## src/rtl/if_fetch_unit_pkg.sv

```systemverilog
// ----------------------------------------------------------------------------
// if_pkg
// Shared definitions for the instruction fetch unit:
//   fetch_state_e    : fetch FSM states (S_REQ, S_WAIT, S_DROP)
//   NOP              : instruction word presented when no instruction is held
//   DEFAULT_RESET_PC : default word address loaded into the PC on reset
// ----------------------------------------------------------------------------
package if_pkg;

   typedef enum logic [1:0] {
      S_REQ  = 2'd0,   // issuing (or ready to issue) a request at pc
      S_WAIT = 2'd1,   // request outstanding, address held until ready
      S_DROP = 2'd2    // wrong-path request outstanding, response discarded
   } fetch_state_e;

   localparam logic [31:0] NOP              = 32'h0000_0000;
   localparam logic [31:0] DEFAULT_RESET_PC = 32'h0000_0000;

endpackage

```

## src/rtl/if_fetch_unit_if.sv

```systemverilog
// ----------------------------------------------------------------------------
// if_fetch_unit_if
// Instruction-memory request/response handshake used by the fetch unit.
//   req   : request valid (fetch unit -> memory)
//   addr  : word address of the request (fetch unit -> memory)
//   ready : request accepted, rdata valid this cycle (memory -> fetch unit)
//   rdata : instruction word (memory -> fetch unit)
// Modports: master = fetch unit side, slave = memory side.
// ----------------------------------------------------------------------------
interface if_fetch_unit_if #(
   parameter int ADDR_W = 32,
   parameter int DATA_W = 32
);

   logic              req;
   logic [ADDR_W-1:0] addr;
   logic              ready;
   logic [DATA_W-1:0] rdata;

   modport master (output req, output addr, input ready, input rdata);
   modport slave  (input req, input addr, output ready, output rdata);

endinterface

```

## src/rtl/if_fetch_unit_buffer.sv

```systemverilog
// ----------------------------------------------------------------------------
// if_fetch_buffer
// Single-entry holding register between instruction memory and IF/ID.
//   clk, rst  : clock, synchronous active-high reset (clears valid only)
//   load      : capture instr_d/pc1_d this edge
//   flush     : invalidate this edge; wins over load and consume
//   consume   : downstream takes the entry this edge
//   instr_d   : incoming instruction word
//   pc1_d     : PC+1 belonging to instr_d
//   valid     : entry holds an instruction
//   instr     : held instruction word
//   pc1       : held PC+1
// ----------------------------------------------------------------------------
module if_fetch_buffer #(
   parameter int ADDR_W = 32,
   parameter int DATA_W = 32
) (
   input  logic              clk,
   input  logic              rst,
   input  logic              load,
   input  logic              flush,
   input  logic              consume,
   input  logic [DATA_W-1:0] instr_d,
   input  logic [ADDR_W-1:0] pc1_d,
   output logic              valid,
   output logic [DATA_W-1:0] instr,
   output logic [ADDR_W-1:0] pc1
);

   always_ff @(posedge clk) begin
      if (rst)          valid <= 1'b0;
      else if (flush)   valid <= 1'b0;
      else if (load)    valid <= 1'b1;
      else if (consume) valid <= 1'b0;
   end

   // Payload is qualified by valid, so it needs no reset.
   always_ff @(posedge clk) begin
      if (load && !flush) begin
         instr <= instr_d;
         pc1   <= pc1_d;
      end
   end

endmodule

```

## src/rtl/if_fetch_unit.sv

```systemverilog
// ----------------------------------------------------------------------------
// if_fetch_unit
// Fetch stage: owns the word-addressed PC, requests instructions through a
// req/ready handshake tolerating wait states, holds one instruction while the
// pipeline stalls, and applies branch/jump redirects from ID (branch wins).
//   clk, rst          : clock, synchronous active-high reset
//   stall_i           : pipeline stall (inverse enables IF/ID)
//   branch_taken_i    : ID branch resolved taken, target branch_target_i
//   jump_i            : ID jump, target jump_target_i
//   imem              : instruction-memory handshake (master side)
//   instr_o           : instruction to IF/ID, NOP when not valid
//   pc_plus1_o        : PC+1 of instr_o, 0 when not valid
//   instr_valid_o     : holding buffer has an instruction
//   pc_o              : next fetch PC (debug)
// Optional (IF_PERF_CNT_EN defined):
//   fetch_count_o     : accepted, non-discarded fetches
//   wait_cycles_o     : cycles spent in S_WAIT or S_DROP
// ----------------------------------------------------------------------------
module if_fetch_unit
   import if_pkg::*;
#(
   parameter int                ADDR_W   = 32,
   parameter int                DATA_W   = 32,
   parameter logic [ADDR_W-1:0] RESET_PC = ADDR_W'(DEFAULT_RESET_PC)
) (
   input  logic               clk,
   input  logic               rst,
   input  logic               stall_i,
   input  logic               branch_taken_i,
   input  logic [ADDR_W-1:0]  branch_target_i,
   input  logic               jump_i,
   input  logic [ADDR_W-1:0]  jump_target_i,
   if_fetch_unit_if.master    imem,
   output logic [DATA_W-1:0]  instr_o,
   output logic [ADDR_W-1:0]  pc_plus1_o,
   output logic               instr_valid_o,
   output logic [ADDR_W-1:0]  pc_o
`ifdef IF_PERF_CNT_EN
   ,
   output logic [31:0]        fetch_count_o,
   output logic [31:0]        wait_cycles_o
`endif
);

   fetch_state_e      state, state_n;
   logic [ADDR_W-1:0] pc, pc_n, req_addr;
   logic [ADDR_W-1:0] target, fill_pc1;
   logic              redir, space, req, load;
   logic              buf_valid;
   logic [DATA_W-1:0] buf_instr;
   logic [ADDR_W-1:0] buf_pc1;

   always_ff @(posedge clk) begin
      if (rst) begin
         state <= S_REQ;
         pc    <= RESET_PC;
      end else begin
         state <= state_n;
         pc    <= pc_n;
      end
   end

   // Address of the request currently on the bus; frozen once we leave S_REQ.
   always_ff @(posedge clk) begin
      if (state == S_REQ) req_addr <= pc;
   end

   always_comb begin
      redir    = branch_taken_i | jump_i;
      target   = branch_taken_i ? branch_target_i : jump_target_i;
      space    = !buf_valid || !stall_i;
      state_n  = state;
      pc_n     = pc;
      req      = 1'b0;
      load     = 1'b0;
      fill_pc1 = pc + 1'b1;
      imem.addr = req_addr;
      case (state)
         S_REQ: begin
            req       = space;
            imem.addr = pc;
            if (req && imem.ready) begin
               load = !redir;
               pc_n = pc + 1'b1;
            end else if (req) begin
               state_n = redir ? S_DROP : S_WAIT;
            end
         end
         S_WAIT: begin
            req      = 1'b1;
            fill_pc1 = req_addr + 1'b1;
            if (imem.ready) begin
               load    = !redir;
               pc_n    = req_addr + 1'b1;
               state_n = S_REQ;
            end else if (redir) begin
               state_n = S_DROP;
            end
         end
         S_DROP: begin
            // pc already holds the redirect target; just drain the response.
            req = 1'b1;
            if (imem.ready) state_n = S_REQ;
         end
         default: state_n = S_REQ;
      endcase
      if (redir) pc_n = target;
   end

   assign imem.req = req && !rst;

   if_fetch_buffer #(
      .ADDR_W (ADDR_W),
      .DATA_W (DATA_W)
   ) u_buf (
      .clk     (clk),
      .rst     (rst),
      .load    (load),
      .flush   (redir),
      .consume (buf_valid && !stall_i),
      .instr_d (imem.rdata),
      .pc1_d   (fill_pc1),
      .valid   (buf_valid),
      .instr   (buf_instr),
      .pc1     (buf_pc1)
   );

   assign instr_valid_o = buf_valid;
   assign instr_o       = (buf_valid && !rst) ? buf_instr : DATA_W'(NOP);
   assign pc_plus1_o    = (buf_valid && !rst) ? buf_pc1   : '0;
   assign pc_o          = pc;

`ifdef IF_PERF_CNT_EN
   always_ff @(posedge clk) begin
      if (rst) begin
         fetch_count_o <= '0;
         wait_cycles_o <= '0;
      end else begin
         if (load)            fetch_count_o <= fetch_count_o + 1'b1;
         if (state != S_REQ)  wait_cycles_o <= wait_cycles_o + 1'b1;
      end
   end
`endif

endmodule

```

## src/flat_wrapper.sv

```systemverilog
// flat-port wrapper written by rule: the top's interface ports become plain ports
module if_fetch_unit_flat import if_pkg::*;
#(
   parameter int                ADDR_W   = 32,
   parameter int                DATA_W   = 32,
   parameter logic [ADDR_W-1:0] RESET_PC = ADDR_W'(DEFAULT_RESET_PC)
)
  (clk, rst, stall_i, branch_taken_i, branch_target_i, jump_i, jump_target_i, instr_o, pc_plus1_o, instr_valid_o, pc_o, imem_req, imem_addr, imem_ready, imem_rdata);
  if_fetch_unit_if #(.ADDR_W(ADDR_W), .DATA_W(DATA_W)) imem_i ();
  input  logic clk;
  input  logic rst;
  input  logic stall_i;
  input  logic branch_taken_i;
  input  logic [ADDR_W-1:0] branch_target_i;
  input  logic jump_i;
  input  logic [ADDR_W-1:0] jump_target_i;
  output logic [DATA_W-1:0] instr_o;
  output logic [ADDR_W-1:0] pc_plus1_o;
  output logic instr_valid_o;
  output logic [ADDR_W-1:0] pc_o;
  output wire logic [$bits(imem_i.req)-1:0] imem_req;
  output wire logic [$bits(imem_i.addr)-1:0] imem_addr;
  input wire logic [$bits(imem_i.ready)-1:0] imem_ready;
  input wire logic [$bits(imem_i.rdata)-1:0] imem_rdata;
  assign imem_req = imem_i.req;
  assign imem_addr = imem_i.addr;
  assign imem_i.ready = imem_ready;
  assign imem_i.rdata = imem_rdata;
  if_fetch_unit #(.ADDR_W(ADDR_W), .DATA_W(DATA_W), .RESET_PC(RESET_PC)) u_core (.clk(clk), .rst(rst), .stall_i(stall_i), .branch_taken_i(branch_taken_i), .branch_target_i(branch_target_i), .jump_i(jump_i), .jump_target_i(jump_target_i), .imem(imem_i), .instr_o(instr_o), .pc_plus1_o(pc_plus1_o), .instr_valid_o(instr_valid_o), .pc_o(pc_o));
endmodule
```

## config.mk

```make
export PLATFORM = ihp-sg13g2
export DESIGN_NAME = if_fetch_unit_flat
export DESIGN_NICKNAME = d
export VERILOG_FILES = /design/src/rtl/if_fetch_unit_pkg.sv /design/src/rtl/if_fetch_unit_if.sv /design/src/rtl/if_fetch_unit_buffer.sv /design/src/rtl/if_fetch_unit.sv /design/src/flat_wrapper.sv
export SDC_FILE = /design/constraint.sdc
export NUM_CORES = 1
export LEC_CHECK = 0
export BUFFER_PORTS_ARGS = -buffer_cell sg13g2_buf_2
export CORE_MARGIN = 20
export CORE_UTILIZATION = 49
export CTS_CLUSTER_DIAMETER = 100
export DETAILED_ROUTE_END_ITERATION = 10
export GPL_TIMING_DRIVEN = 0
export HOLD_SLACK_MARGIN = 0.03
export PLACE_DENSITY = 0.79
export SLEW_MARGIN = 20
export SYNTH_ARGS = -nofsm -noshare
export SYNTH_HDL_FRONTEND = slang
export SYNTH_SLANG_ARGS = --single-unit
```

## constraint.sdc

```tcl
create_clock -name clk -period 1.73 [get_ports clk]
set_input_delay 0.2595 -clock clk [delete_from_list [all_inputs] [get_ports clk]]
set_output_delay 0.2595 -clock clk [all_outputs]
set_load 0.03 [all_outputs]
```

Yosys cells after proc, flatten, opt, wreduce, memory -nomap -nowiden
Cells that the tools add are included.

Add/subtract/negate cells: 2. Equal/unequal tests: 7. Multiplexer cells: 22. Bitwise logic cells: 1. Reductions and logical operators: 17.

Operators by type and width (count): 32-bit 2-to-1 mux (8); 32-bit by 1-bit adder with 32-bit output, second input constant (2); 32-bit case mux with 2 select lines (1); 2-bit 2-to-1 mux (6); 3-bit != test, second input constant (2); 2-bit case mux with 3 select lines (1); 1-bit logical AND (5); 1-bit zero test (4); 1-bit 2-to-1 mux (4); 2-bit != test, second input constant (2); 1-bit case mux with 2 select lines (2); 4-bit AND reduction (1); 2-bit OR reduction (2); 3-bit AND reduction (1); 3-bit nonzero test (1); 2-bit by 1-bit == test with 1-bit output, second input constant (1); 2-bit == test, second input constant (1); 2-bit zero test (1); 2-bit by 1-bit != test with 1-bit output, second input constant (1); 2-bit nonzero test (1); 1-bit logical OR (1); 1-bit OR (1).

Register bits: 131. Input bits: 102. Output and inout port bits: 130.

Logic depth before layout (Yosys ltp)
Gate-level depths: netlist of run 1.

Word-level depth: 6. Gate-level depth with buffers: 12. Gate-level depth less buffers: 7.

Modules after synthesis
A second synthesis of run 1 with hierarchy kept.

Cells, all modules: 830. Area, all modules: 14502.3 µm².

Modules (own cells, without submodules): if_fetch_unit (instances 1, cells each 688, area an instance 9808.5 µm², seq. area each 3233.3 µm²); if_fetch_buffer (instances 1, cells each 142, area an instance 4693.9 µm², seq. area each 3184.3 µm²).

Worst setup path after synthesis of run 1
Ideal clock, no wire load.

Path type: register to register. Start: reg u_core.state[1]. End: reg u_core.pc[28], in the netlist u_core.pc_o[28]. Library setup time: 0.139 ns. Data arrival time: 1.616 ns. Data required time: 1.591 ns. Setup slack: -0.025 ns. Stages on the path, launching flop included: 13. Buffers on the path: 5. Cell sequence: dfrbpq_1 > buf_8 > nand2b_2 > buf_8 > mux2_2 > buf_8 > and4_1 > buf_8 > nand4_1 > buf_4 > or3_1 > xor2_1 > a221oi_1.

Word-level cells in the longest chain between the ends: 3. Elaborated cells on any way between the ends: 8.

Ends and longest elaborated chain: from (decl) (line if_fetch_unit.sv:45) `fetch_state_e state, state_n;`; from (signal assigned) (line if_fetch_unit.sv:58) `state <= state_n;`; 2-bit by 1-bit == test with 1-bit output or 2-bit zero test (tied branches) (line if_fetch_unit.sv:78) `case (state)`; 3-bit != test (no line), or another cell as far along; 3-bit AND reduction (no line) or 32-bit 2-to-1 mux (tied branches); to (signal assigned) (line if_fetch_unit.sv:59) `pc <= pc_n;`; to (decl) (line if_fetch_unit.sv:46) `logic [ADDR_W-1:0] pc, pc_n, req_addr;`.

Several ways; a longest one is shown, not always the timed one. A chain may end at the register's enable or synchronous reset.

Worst setup path in the final report of run 1
Start: reg u_core.state[0]. End: reg u_core.pc[31], in the netlist u_core.pc_o[31].

The elaborated chain is that of the path after synthesis.

==> qor.csv, run 1 <==
metric,value,unit
run_status,"finished, violations left",
violations,"max-fanout violations, negative setup slack",
routed_via_density,5.91,
path_max_fanout,8,
rsz0062_at_grt,yes,
layout_common_cells,"buf_2 (258), tiehi (131), dfrbpq_1 (130)",
num_antenna_cells,0,
syn_inst,822,
dieArea,43300,µm²
nNetsFinal,1456,
route.metal4.wl,3.78,mm
multiInputGateArea,6610,µm²
drt_iter0_markers,744,
rows,43,
ir_drop,0.0154,V
yosys-mux-area-fraction,13.4,%
dr.pass1.iters,5,
slowest_stage,mux2_1,
netlist_area,13800,µm²
wl_metal3,19.6,mm
worst_setup_path_end_kind,register,
h-tree-depth,5,
nFillCells,1195,
root_buffer,buf_8,
dpl_worst_slack,-0.674,ns
yosys.area_share.simple,20.0,%
setup_viol,37,
synth-seq-cells,131,
drc,0,
power_density,500,nW/µm²
final_common_cell,buf_2,
synth.area.top_cells,"dfrbpq_1 (46%), mux2_1 (13%), and2_1 (6.3%)",
period_share,109,%
synth-xor-area-share,2.94,%
grt_pass1_vias,7945,
num_tap_cells,0,
dpl.hpwl,32.4,mm
maxCapViolCount,0,
fmax,0.528,GHz
grt_overflow,0,
tightest_slew,0.349,ns
ys_seq_area_share,46.4,%
setup_ws,-0.164,ns
cts.sinks,131,
io_pins,232,
areaGrowthSynthToFinish,44.3,%
final.min_clock_period,1.89,ns
synth_compound_area_share,11.1,%
hold_class,input pin to register,
cp_top_family,buffers and inverters,
cp_num_buf_inv,6,
grt_usage,12.8,%
wl,42.8,mm
drv_fanout,1,
clk_path_buf_depth,3,
hold_viol_final,0,
metal2Wirelength,19.3,mm
clk_latency,0.37,ns
clock_skew,0.00481,ns
max-slew-margin-rel,86.1,%
yosys_warnings,1,
cts_tree,done,
start_util,50.8,%
slowest_delay,0.22,ns
synth_comb_area_leader,simple AND/OR/NAND/NOR gates,
drive_gt1_share,27.9,%
synth_top_area_cell,dfrbpq_1,
synth_top_area_share,46.4,%
yosysUniqueCellTypes,34,
cp_cell_sequence,buf_8 > nor2b_2 > buf_8 > buf_16 > nand3_1 > a221oi_1 > buf_2 > nand4_1 > buf_4 > buf_16 > nor3_2 > mux2_1 > a221oi_1,
antenna_found_initial,0,
finalMaxSlewViolations,0,
crit_type,register to register,
worst-endpoint-required,1.96,ns
core_area,27200,µm²
cp.arrival,2.12,ns
maxUsedRoutingLayer,Metal5,
dieWidth,208,µm
startpoint_type,register,
numCtsBuffers,49,
regArea,6420,µm²
gp_congestion,0.569,
ant_nets,0,
die_h,208,µm
grt_max_degree,17,
p_leak,0.629,µW
vias,8012,
syn_avg_cell_area,16.8,µm²
grt_first_pass_wirelength,60.2,mm
avgRoutedWirePerCell,31.6,µm
fin_util,73.3,%
portBuffers,228,
clk_pin_slew,0.03,ns
## metrics by stage
| stage | total power [µW] | cells | hold WS [ns] | setup TNS [ns] | instance area [µm²] |
|---|---|---|---|---|---|
| 6_report | 9970 | 1355 | 0.0752 | -2.06 | 20000 |
| 5_1_grt | 10200 | 1355 | 0.0553 | -5.55 | 20000 |
| 4_1_cts | 9910 | 1323 | 0.0620 | -1.46 | 19400 |
| 3_5_place_dp | 5980 | 1233 | 0.277 | -25.34 | 17200 |
| 3_3_place_gp | 5910 | 1180 | 0.272 | -4.42 | 16800 |
| 2_1_floorplan | 5520 | 952 | 0.261 | 0 | 14800 |
## final cells by class
cell class | count | share of cell area [%]
Timing Repair Buffer | 363 | 18.5
Inverter | 37 | 1.01
Sequential cell | 131 | 32.2
Buffer | 59 | 2.78
Tie cell | 131 | 4.77
Multi-Input combinational cell | 582 | 33.1
Clock buffer | 49 | 7.54
Clock inverter | 3 | 0.0818
## layer usage
metal	vias to the layer above	track usage (%)
Metal1	3893	-
Metal2	3637	30.3
Metal3	472	21.1
Metal4	10	0.901
Metal5	-	0
## state kept, by name, indices dropped and copies added, names as in the netlist
| name | count |
|---|---|
| u_core.pc_o | 32 |
| u_core.req_addr | 32 |
| u_core.u_buf.instr | 32 |
| u_core.u_buf.pc1 | 32 |
| u_core.state | 2 |
| u_core.u_buf.valid | 1 |
## synthesized netlist by cell type
| cell | n |
|---|---|
| nand3_1 | 38 |
| nand2_1 | 48 |
| mux2_1 | 98 |
| buf_8 | 7 |
| xnor2_1 | 14 |
| dfrbpq_1 | 131 |
| nand4_1 | 14 |
| inv_1 | 37 |
| and4_1 | 7 |
| or4_1 | 2 |
| nor2_1 | 34 |
| nor3_1 | 10 |
| a21oi_1 | 40 |
| and2_1 | 96 |
| nand2b_1 | 12 |
| mux2_2 | 4 |
| or3_1 | 7 |
| a21o_1 | 10 |
| a221oi_1 | 23 |
| nor2b_1 | 14 |
| buf_4 | 1 |
| and3_1 | 5 |
| or2_1 | 5 |
| xor2_1 | 14 |
| buf_1 | 61 |
| nor4_1 | 1 |
| buf_2 | 2 |
| nor3_2 | 1 |
| o21ai_1 | 63 |
| nor2b_2 | 1 |
| a22oi_1 | 13 |
| tiehi | 1 |
| nand2b_2 | 1 |
| nand3b_1 | 7 |
## worst register-to-register path, delay by kind of cell (launching register included)
family / cells / stage delay [ns]
DFF: 1 / 0.19
and+or+nand+nor: 4 / 0.50
buffers and inverters: 6 / 0.59
muxes: 1 / 0.22
AOI/OAI and AO/OA: 2 / 0.27
## cell families (layout without fill, tap and decap cells)
logic type,after synthesis,count (layout)
AOI/OAI and AO/OA,149,149
xor gates and xnor gates,28,28
buffers and inverters,108,511
DFF,131,131
muxes,102,102
other,1,131
and+or+nand+nor,303,303
## timing repair
item,in CTS,in global routing
pin swaps,36,46
hold buffers,1,0
endpoints found under the setup margin,118,120
setup buffers,48,39
endpoints found under the hold margin,1,0
gates resized for setup,82,62
## where the power goes
group	internal, µW	switching [µW]	total, µW
Combinational	543	652	1200
Sequential	4660	200	4860
Clock	2740	1170	3920
Total	7950	2030	9970
## path summary, 6_finish.rpt
check,from,to,slack (ns),depth (start not counted)
min reg2reg,u_core.u_buf.pc1[31],u_core.u_buf.pc1[31],0.28,2
min,branch_target_i[0],u_core.pc_o[0],0.08,3
max,u_core.state[0],u_core.pc_o[31],-0.16,13
max reg2reg,u_core.state[0],u_core.pc_o[31],-0.16,13
Note: power is estimated with default switching activity, not from simulation.
==> run 2: changes to the inputs <==
--- a/config.mk
+++ b/config.mk
@@ -7,12 +7,13 @@
 export LEC_CHECK = 0
 export BUFFER_PORTS_ARGS = -buffer_cell sg13g2_buf_2
 export CORE_MARGIN = 20
-export CORE_UTILIZATION = 49
+export CORE_UTILIZATION = 50
+export CTS_BUF_LIST = sg13g2_buf_4 sg13g2_buf_8
 export CTS_CLUSTER_DIAMETER = 100
 export DETAILED_ROUTE_END_ITERATION = 10
 export GPL_TIMING_DRIVEN = 0
 export HOLD_SLACK_MARGIN = 0.03
-export PLACE_DENSITY = 0.79
+export PLACE_DENSITY = 0.8
 export SLEW_MARGIN = 20
 export SYNTH_ARGS = -nofsm -noshare
 export SYNTH_HDL_FRONTEND = slang
==> qor.csv, run 2 (synthesized netlist as in run 1, its figures left out) <==
metric,value,unit
run_status,"finished, violations left",
violations,"max-fanout violations, negative setup slack",
slowest_delay,0.23,ns
cts.sinks,131,
worstHoldStart,imem_ready,
dpl.hpwl,32.1,mm
startpoint_type,register,
cp_num_buf_inv,4,
worst_setup_path_end_kind,register,
io_pins,232,
grtUsagemetal3,20.9,%
grt_first_pass_wirelength,58.5,mm
num_tap_cells,0,
wl,41.1,mm
cp_cell_sequence,nand2b_2 > buf_8 > buf_16 > mux2_2 > and4_1 > nand4_1 > buf_4 > buf_8 > nor3_2 > mux2_1 > a221oi_1,
drive_gt1_share,27.0,%
maxCapViolCount,0,
finalSetupTns,-1.85,ns
cp_top_family,simple AND/OR/NAND/NOR gates,
grt_max_degree,17,
layout_common_cells,"buf_2 (263), tiehi (131), dfrbpq_1 (129)",
holdWs,0.103,ns
tightest_slew,0.413,ns
hold_end,u_core.state[0],
fmax,0.527,GHz
ant_nets,0,
p_leak,0.634,µW
rsz0062_at_grt,yes,
root_buffer,buf_8,
ir_drop,0.00924,V
grt_pass1_vias,7836,
rows,43,
routed_via_density,5.84,
num_antenna_cells,0,
cts_tree,done,
grt_usage,12.6,%
grt_use_metal4,2.08,%
finalMaxSlewViolations,0,
start_util,51.2,%
avgRoutedWirePerCell,30.9,µm
clk_path_buf_depth,3,
period_share,110,%
setup_ws,-0.166,ns
dieArea,42600,µm²
r2r-start,u_core.state[1],
drv_fanout,1,
portBuffers,228,
r2r_end,u_core.pc_o[31],
cp.arrival,2.06,ns
crit_path_frequent_cell,buf_8,
clk_pin_slew,0.02,ns
path_max_fanout,6,
vias,7776,
regArea,6420,µm²
power_density,475,nW/µm²
numCtsBuffers,49,
slowest_stage,and4_1,
r2r_slack,-0.17,ns
multiInputGateArea,6590,µm²
nFillCells,1257,
busiest_layer,Metal2,
antenna_found_initial,0,
grt_overflow,0,
h-tree-depth,5,
hold_class,input pin to register,
core_area,27000,µm²
max-slew-margin-rel,83.5,%
setup_viol,25,
drc,0,
dieWidth,206,µm
final_common_cell,buf_2,
gp_congestion,0.577,
grtUsagemetal2,28.4,%
hold_buffers,0,
ff2ff_path_depth,11,
die_h,206,µm
hold_viol_final,0,
worst-endpoint-required,1.89,ns
final.min_clock_period,1.90,ns
clk_latency,0.30,ns
areaGrowthSynthToFinish,38.4,%
clock_skew,0.00515,ns
crit_type,register to register,
drt_iter0_markers,494,
whs_path_depth,2,
nNetsFinal,1432,
dr.pass1.iters,5,
-- run 2: cell types whose count changed in the layout (fill, tap and decap cells not counted), sizes merged --
| cell | change |
|---|---|
| buf | -23 |
| dlygate4sd3 | -1 |
-- run 2: stage by stage --
step                      area, µm²  total power (µW)  setup WS (ns)  util [%]  std cells
final                         19100              9090         -0.166      70.9       1331
after global routing          19100              9380         -0.224      70.9       1331
after CTS                     18900              9080         -0.117      70.0       1323
after detailed placement      17200              5980         -0.629      63.8       1233
after global placement        16800              5920         -0.217      62.4       1180
after floorplan               14800              5520        0.00426         -        952
-- run 2: layer usage --
| metal | routed length, µm | up-vias |
|---|---|---|
| Metal1 | - | 3835 |
| Metal2 | 18600 | 3484 |
| Metal3 | 19000 | 429 |
| Metal4 | 3370 | 28 |
| Metal5 | 153 | - |
-- run 2: area by class of cell --
type | count | area share [%]
clock inverters | 3 | 0.0853
clock buffers | 49 | 6.04
plain buffers | 57 | 2.55
inverters | 37 | 1.05
flip-flops and latches | 131 | 33.5
multi-input cells | 582 | 34.4
tie cells | 131 | 4.97
repair buffers | 341 | 17.3
-- run 2: worst max-delay path by stage --
stage	start	endpoint	slack, ns	cells after the start
finish	u_core.state[1]	u_core.pc_o[31]	-0.17	11
CTS	u_core.state[0]	u_core.pc_o[28]	-0.12	13
detailed placement	u_core.state[0]	u_core.pc_o[30]	-0.63	12
floorplan	u_core.state[1]	u_core.pc_o[28]	0.004	12
global placement	branch_taken_i	u_core.u_buf.pc1[23]	-0.22	9
global route	u_core.state[1]	u_core.u_buf.pc1[26]	-0.22	13
-- run 2: power breakdown --
part / switching (µW) / internal, µW / total (µW)
clock network: 1000 / 2070 / 3070
logic: 642 / 523 / 1170
registers: 194 / 4660 / 4850
total: 1840 / 7250 / 9090
-- run 2: timing repair --
action | CTS | global route
gates resized for setup | 60 | 44
pin swaps | 32 | 30
endpoints found under the setup margin | 118 | 111
setup buffers | 47 | 21
hold endpoints to repair | 0 | 0
==> run 3: changes to the inputs <==
==> constraint.sdc (replaced) <==
create_clock -name clk -period 1.73 [get_ports clk]
set_input_delay 0.0865 -clock clk [delete_from_list [all_inputs] [get_ports clk]]
set_output_delay 0.0865 -clock clk [all_outputs]
set_load 0.03 [all_outputs]
==> qor.csv, run 3 (synthesized netlist as in run 1, its figures left out) <==
metric,value,unit
grt_first_pass_wirelength,62.2,mm
portBuffers,228,
root_buffer,buf_8,
dieArea,42600,µm²
setup_viol,24,
start_util,51.2,%
areaGrowthSynthToFinish,45.2,%
routed_via_density,5.87,
total_power,9210,µW
fmax,0.540,GHz
clk_path_buf_depth,3,
final.min_clock_period,1.85,ns
worst-endpoint-required,1.90,ns
hold_class,input pin to register,
h-tree-depth,5,
nFillCells,1162,
maxCapViolCount,0,
rsz0062_at_grt,yes,
startpoint_type,register,
period_share,107,%
core_area,27000,µm²
finalMaxSlewViolations,0,
num_antenna_cells,0,
grt_pass1_vias,8184,
crit_type,register to register,
cp.arrival,2.02,ns
die_h,206,µm
ir_drop,0.00831,V
final_common_cell,buf_2,
drt_iter0_markers,594,
num_tap_cells,0,
p_leak,0.602,µW
max-slew-margin-rel,82.6,%
drv_fanout,1,
worst_setup_path_end_kind,register,
clk_pin_slew,0.02,ns
dieWidth,206,µm
hold_viol_final,0,
cts.sinks,131,
grt_usage,13.4,%
avgRoutedWirePerCell,31.6,µm
ant_nets,0,
numCtsBuffers,49,
run_status,"finished, violations left",
drive_gt1_share,26.1,%
dpl.hpwl,32.1,mm
tightest_slew,0.436,ns
vias,8151,
grt_max_degree,17,
finalSetupTns,-1.22,ns
clock_skew,0.00485,ns
dr.pass1.iters,5,
wl,43.9,mm
rows,43,
violations,"max-fanout violations, negative setup slack",
fin_cells,1388,
setup_ws,-0.120,ns
gp_congestion,0.577,
placedCellCount,1233,
layout_common_cells,"buf_2 (262), tiehi (131), dfrbpq_1 (129)",
grt_overflow,0,
antenna_found_initial,0,
drc,0,
nNetsFinal,1489,
power_density,459,nW/µm²
cts_tree,done,
io_pins,232,
path_max_fanout,6,
clk_latency,0.30,ns
run 3: worst paths after layout:
path / startpoint / end / slack, ns / cells after the start
setup / recovery: u_core.state[1] / u_core.u_buf.pc1[31] / -0.12 / 13
setup reg to reg: u_core.state[1] / u_core.u_buf.pc1[31] / -0.12 / 13
hold / removal: branch_target_i[17] / u_core.pc_o[17] / 0.05 / 5
hold reg to reg: u_core.u_buf.pc1[30] / u_core.u_buf.pc1[30] / 0.28 / 2
run 3: through the flow:
stage | area (µm²) | utilization, % | hold WS (ns) | setup slack [ns]
after floorplan | 14800 | - | 0.145 | 0.00426
after global placement | 16800 | 62.4 | 0.233 | -0.209
after detailed placement | 17200 | 63.8 | 0.234 | -0.629
after CTS | 19800 | 73.3 | 0.0327 | -0.116
after global routing | 20100 | 74.4 | 0.0415 | -0.218
final | 20100 | 74.4 | 0.0456 | -0.120
run 3: cell type report:
cell class                 instances  area, µm²  share of cell area [%]
buffer                            57        499                    2.48
clock buffer                      49       1160                    5.76
clock inverter                     3       16.3                  0.0813
inverter                          37        201                    1.00
multi-input combinational        582       6600                    32.8
sequential                       131       6420                    32.0
tie                              131        951                    4.73
timing repair buffer             398       4240                    21.1
run 3: critical path, cell delays in order, from the launching register on:
cell and delay (ns):
dfrbpq_2 0.18, buf_1 0.08, nor2b_2 0.08, buf_2 0.11
buf_1 0.08, mux2_1 0.12, and4_2 0.23, nand4_1 0.17
buf_4 0.13, buf_8 0.08, nor3_2 0.13, buf_1 0.11
xnor2_1 0.11, o21ai_1 0.11
run 3: timing repair:
item	CTS	global route
hold buffers	55	0
pin swaps	36	41
setup buffers	47	23
endpoints found under the setup margin	73	112
cloned	0	0
endpoints found under the hold margin	53	0
gates resized for setup	49	55
run 3: power by group:
| part | internal (µW) | switching (µW) | total (µW) |
|---|---|---|---|
| Clock | 2070 | 1020 | 3100 |
| Sequential | 4660 | 205 | 4860 |
| Combinational | 591 | 663 | 1250 |
run 3: per-layer routing:
metal,GRT usage [%],vias to the layer above,share of wire (%),routed length (µm)
Metal5,0,-,0.14,61
Metal1,-,3952,-,-
Metal3,21.3,464,45,19800
Metal2,31.4,3721,46,20300
Metal4,2.11,14,8.7,3830
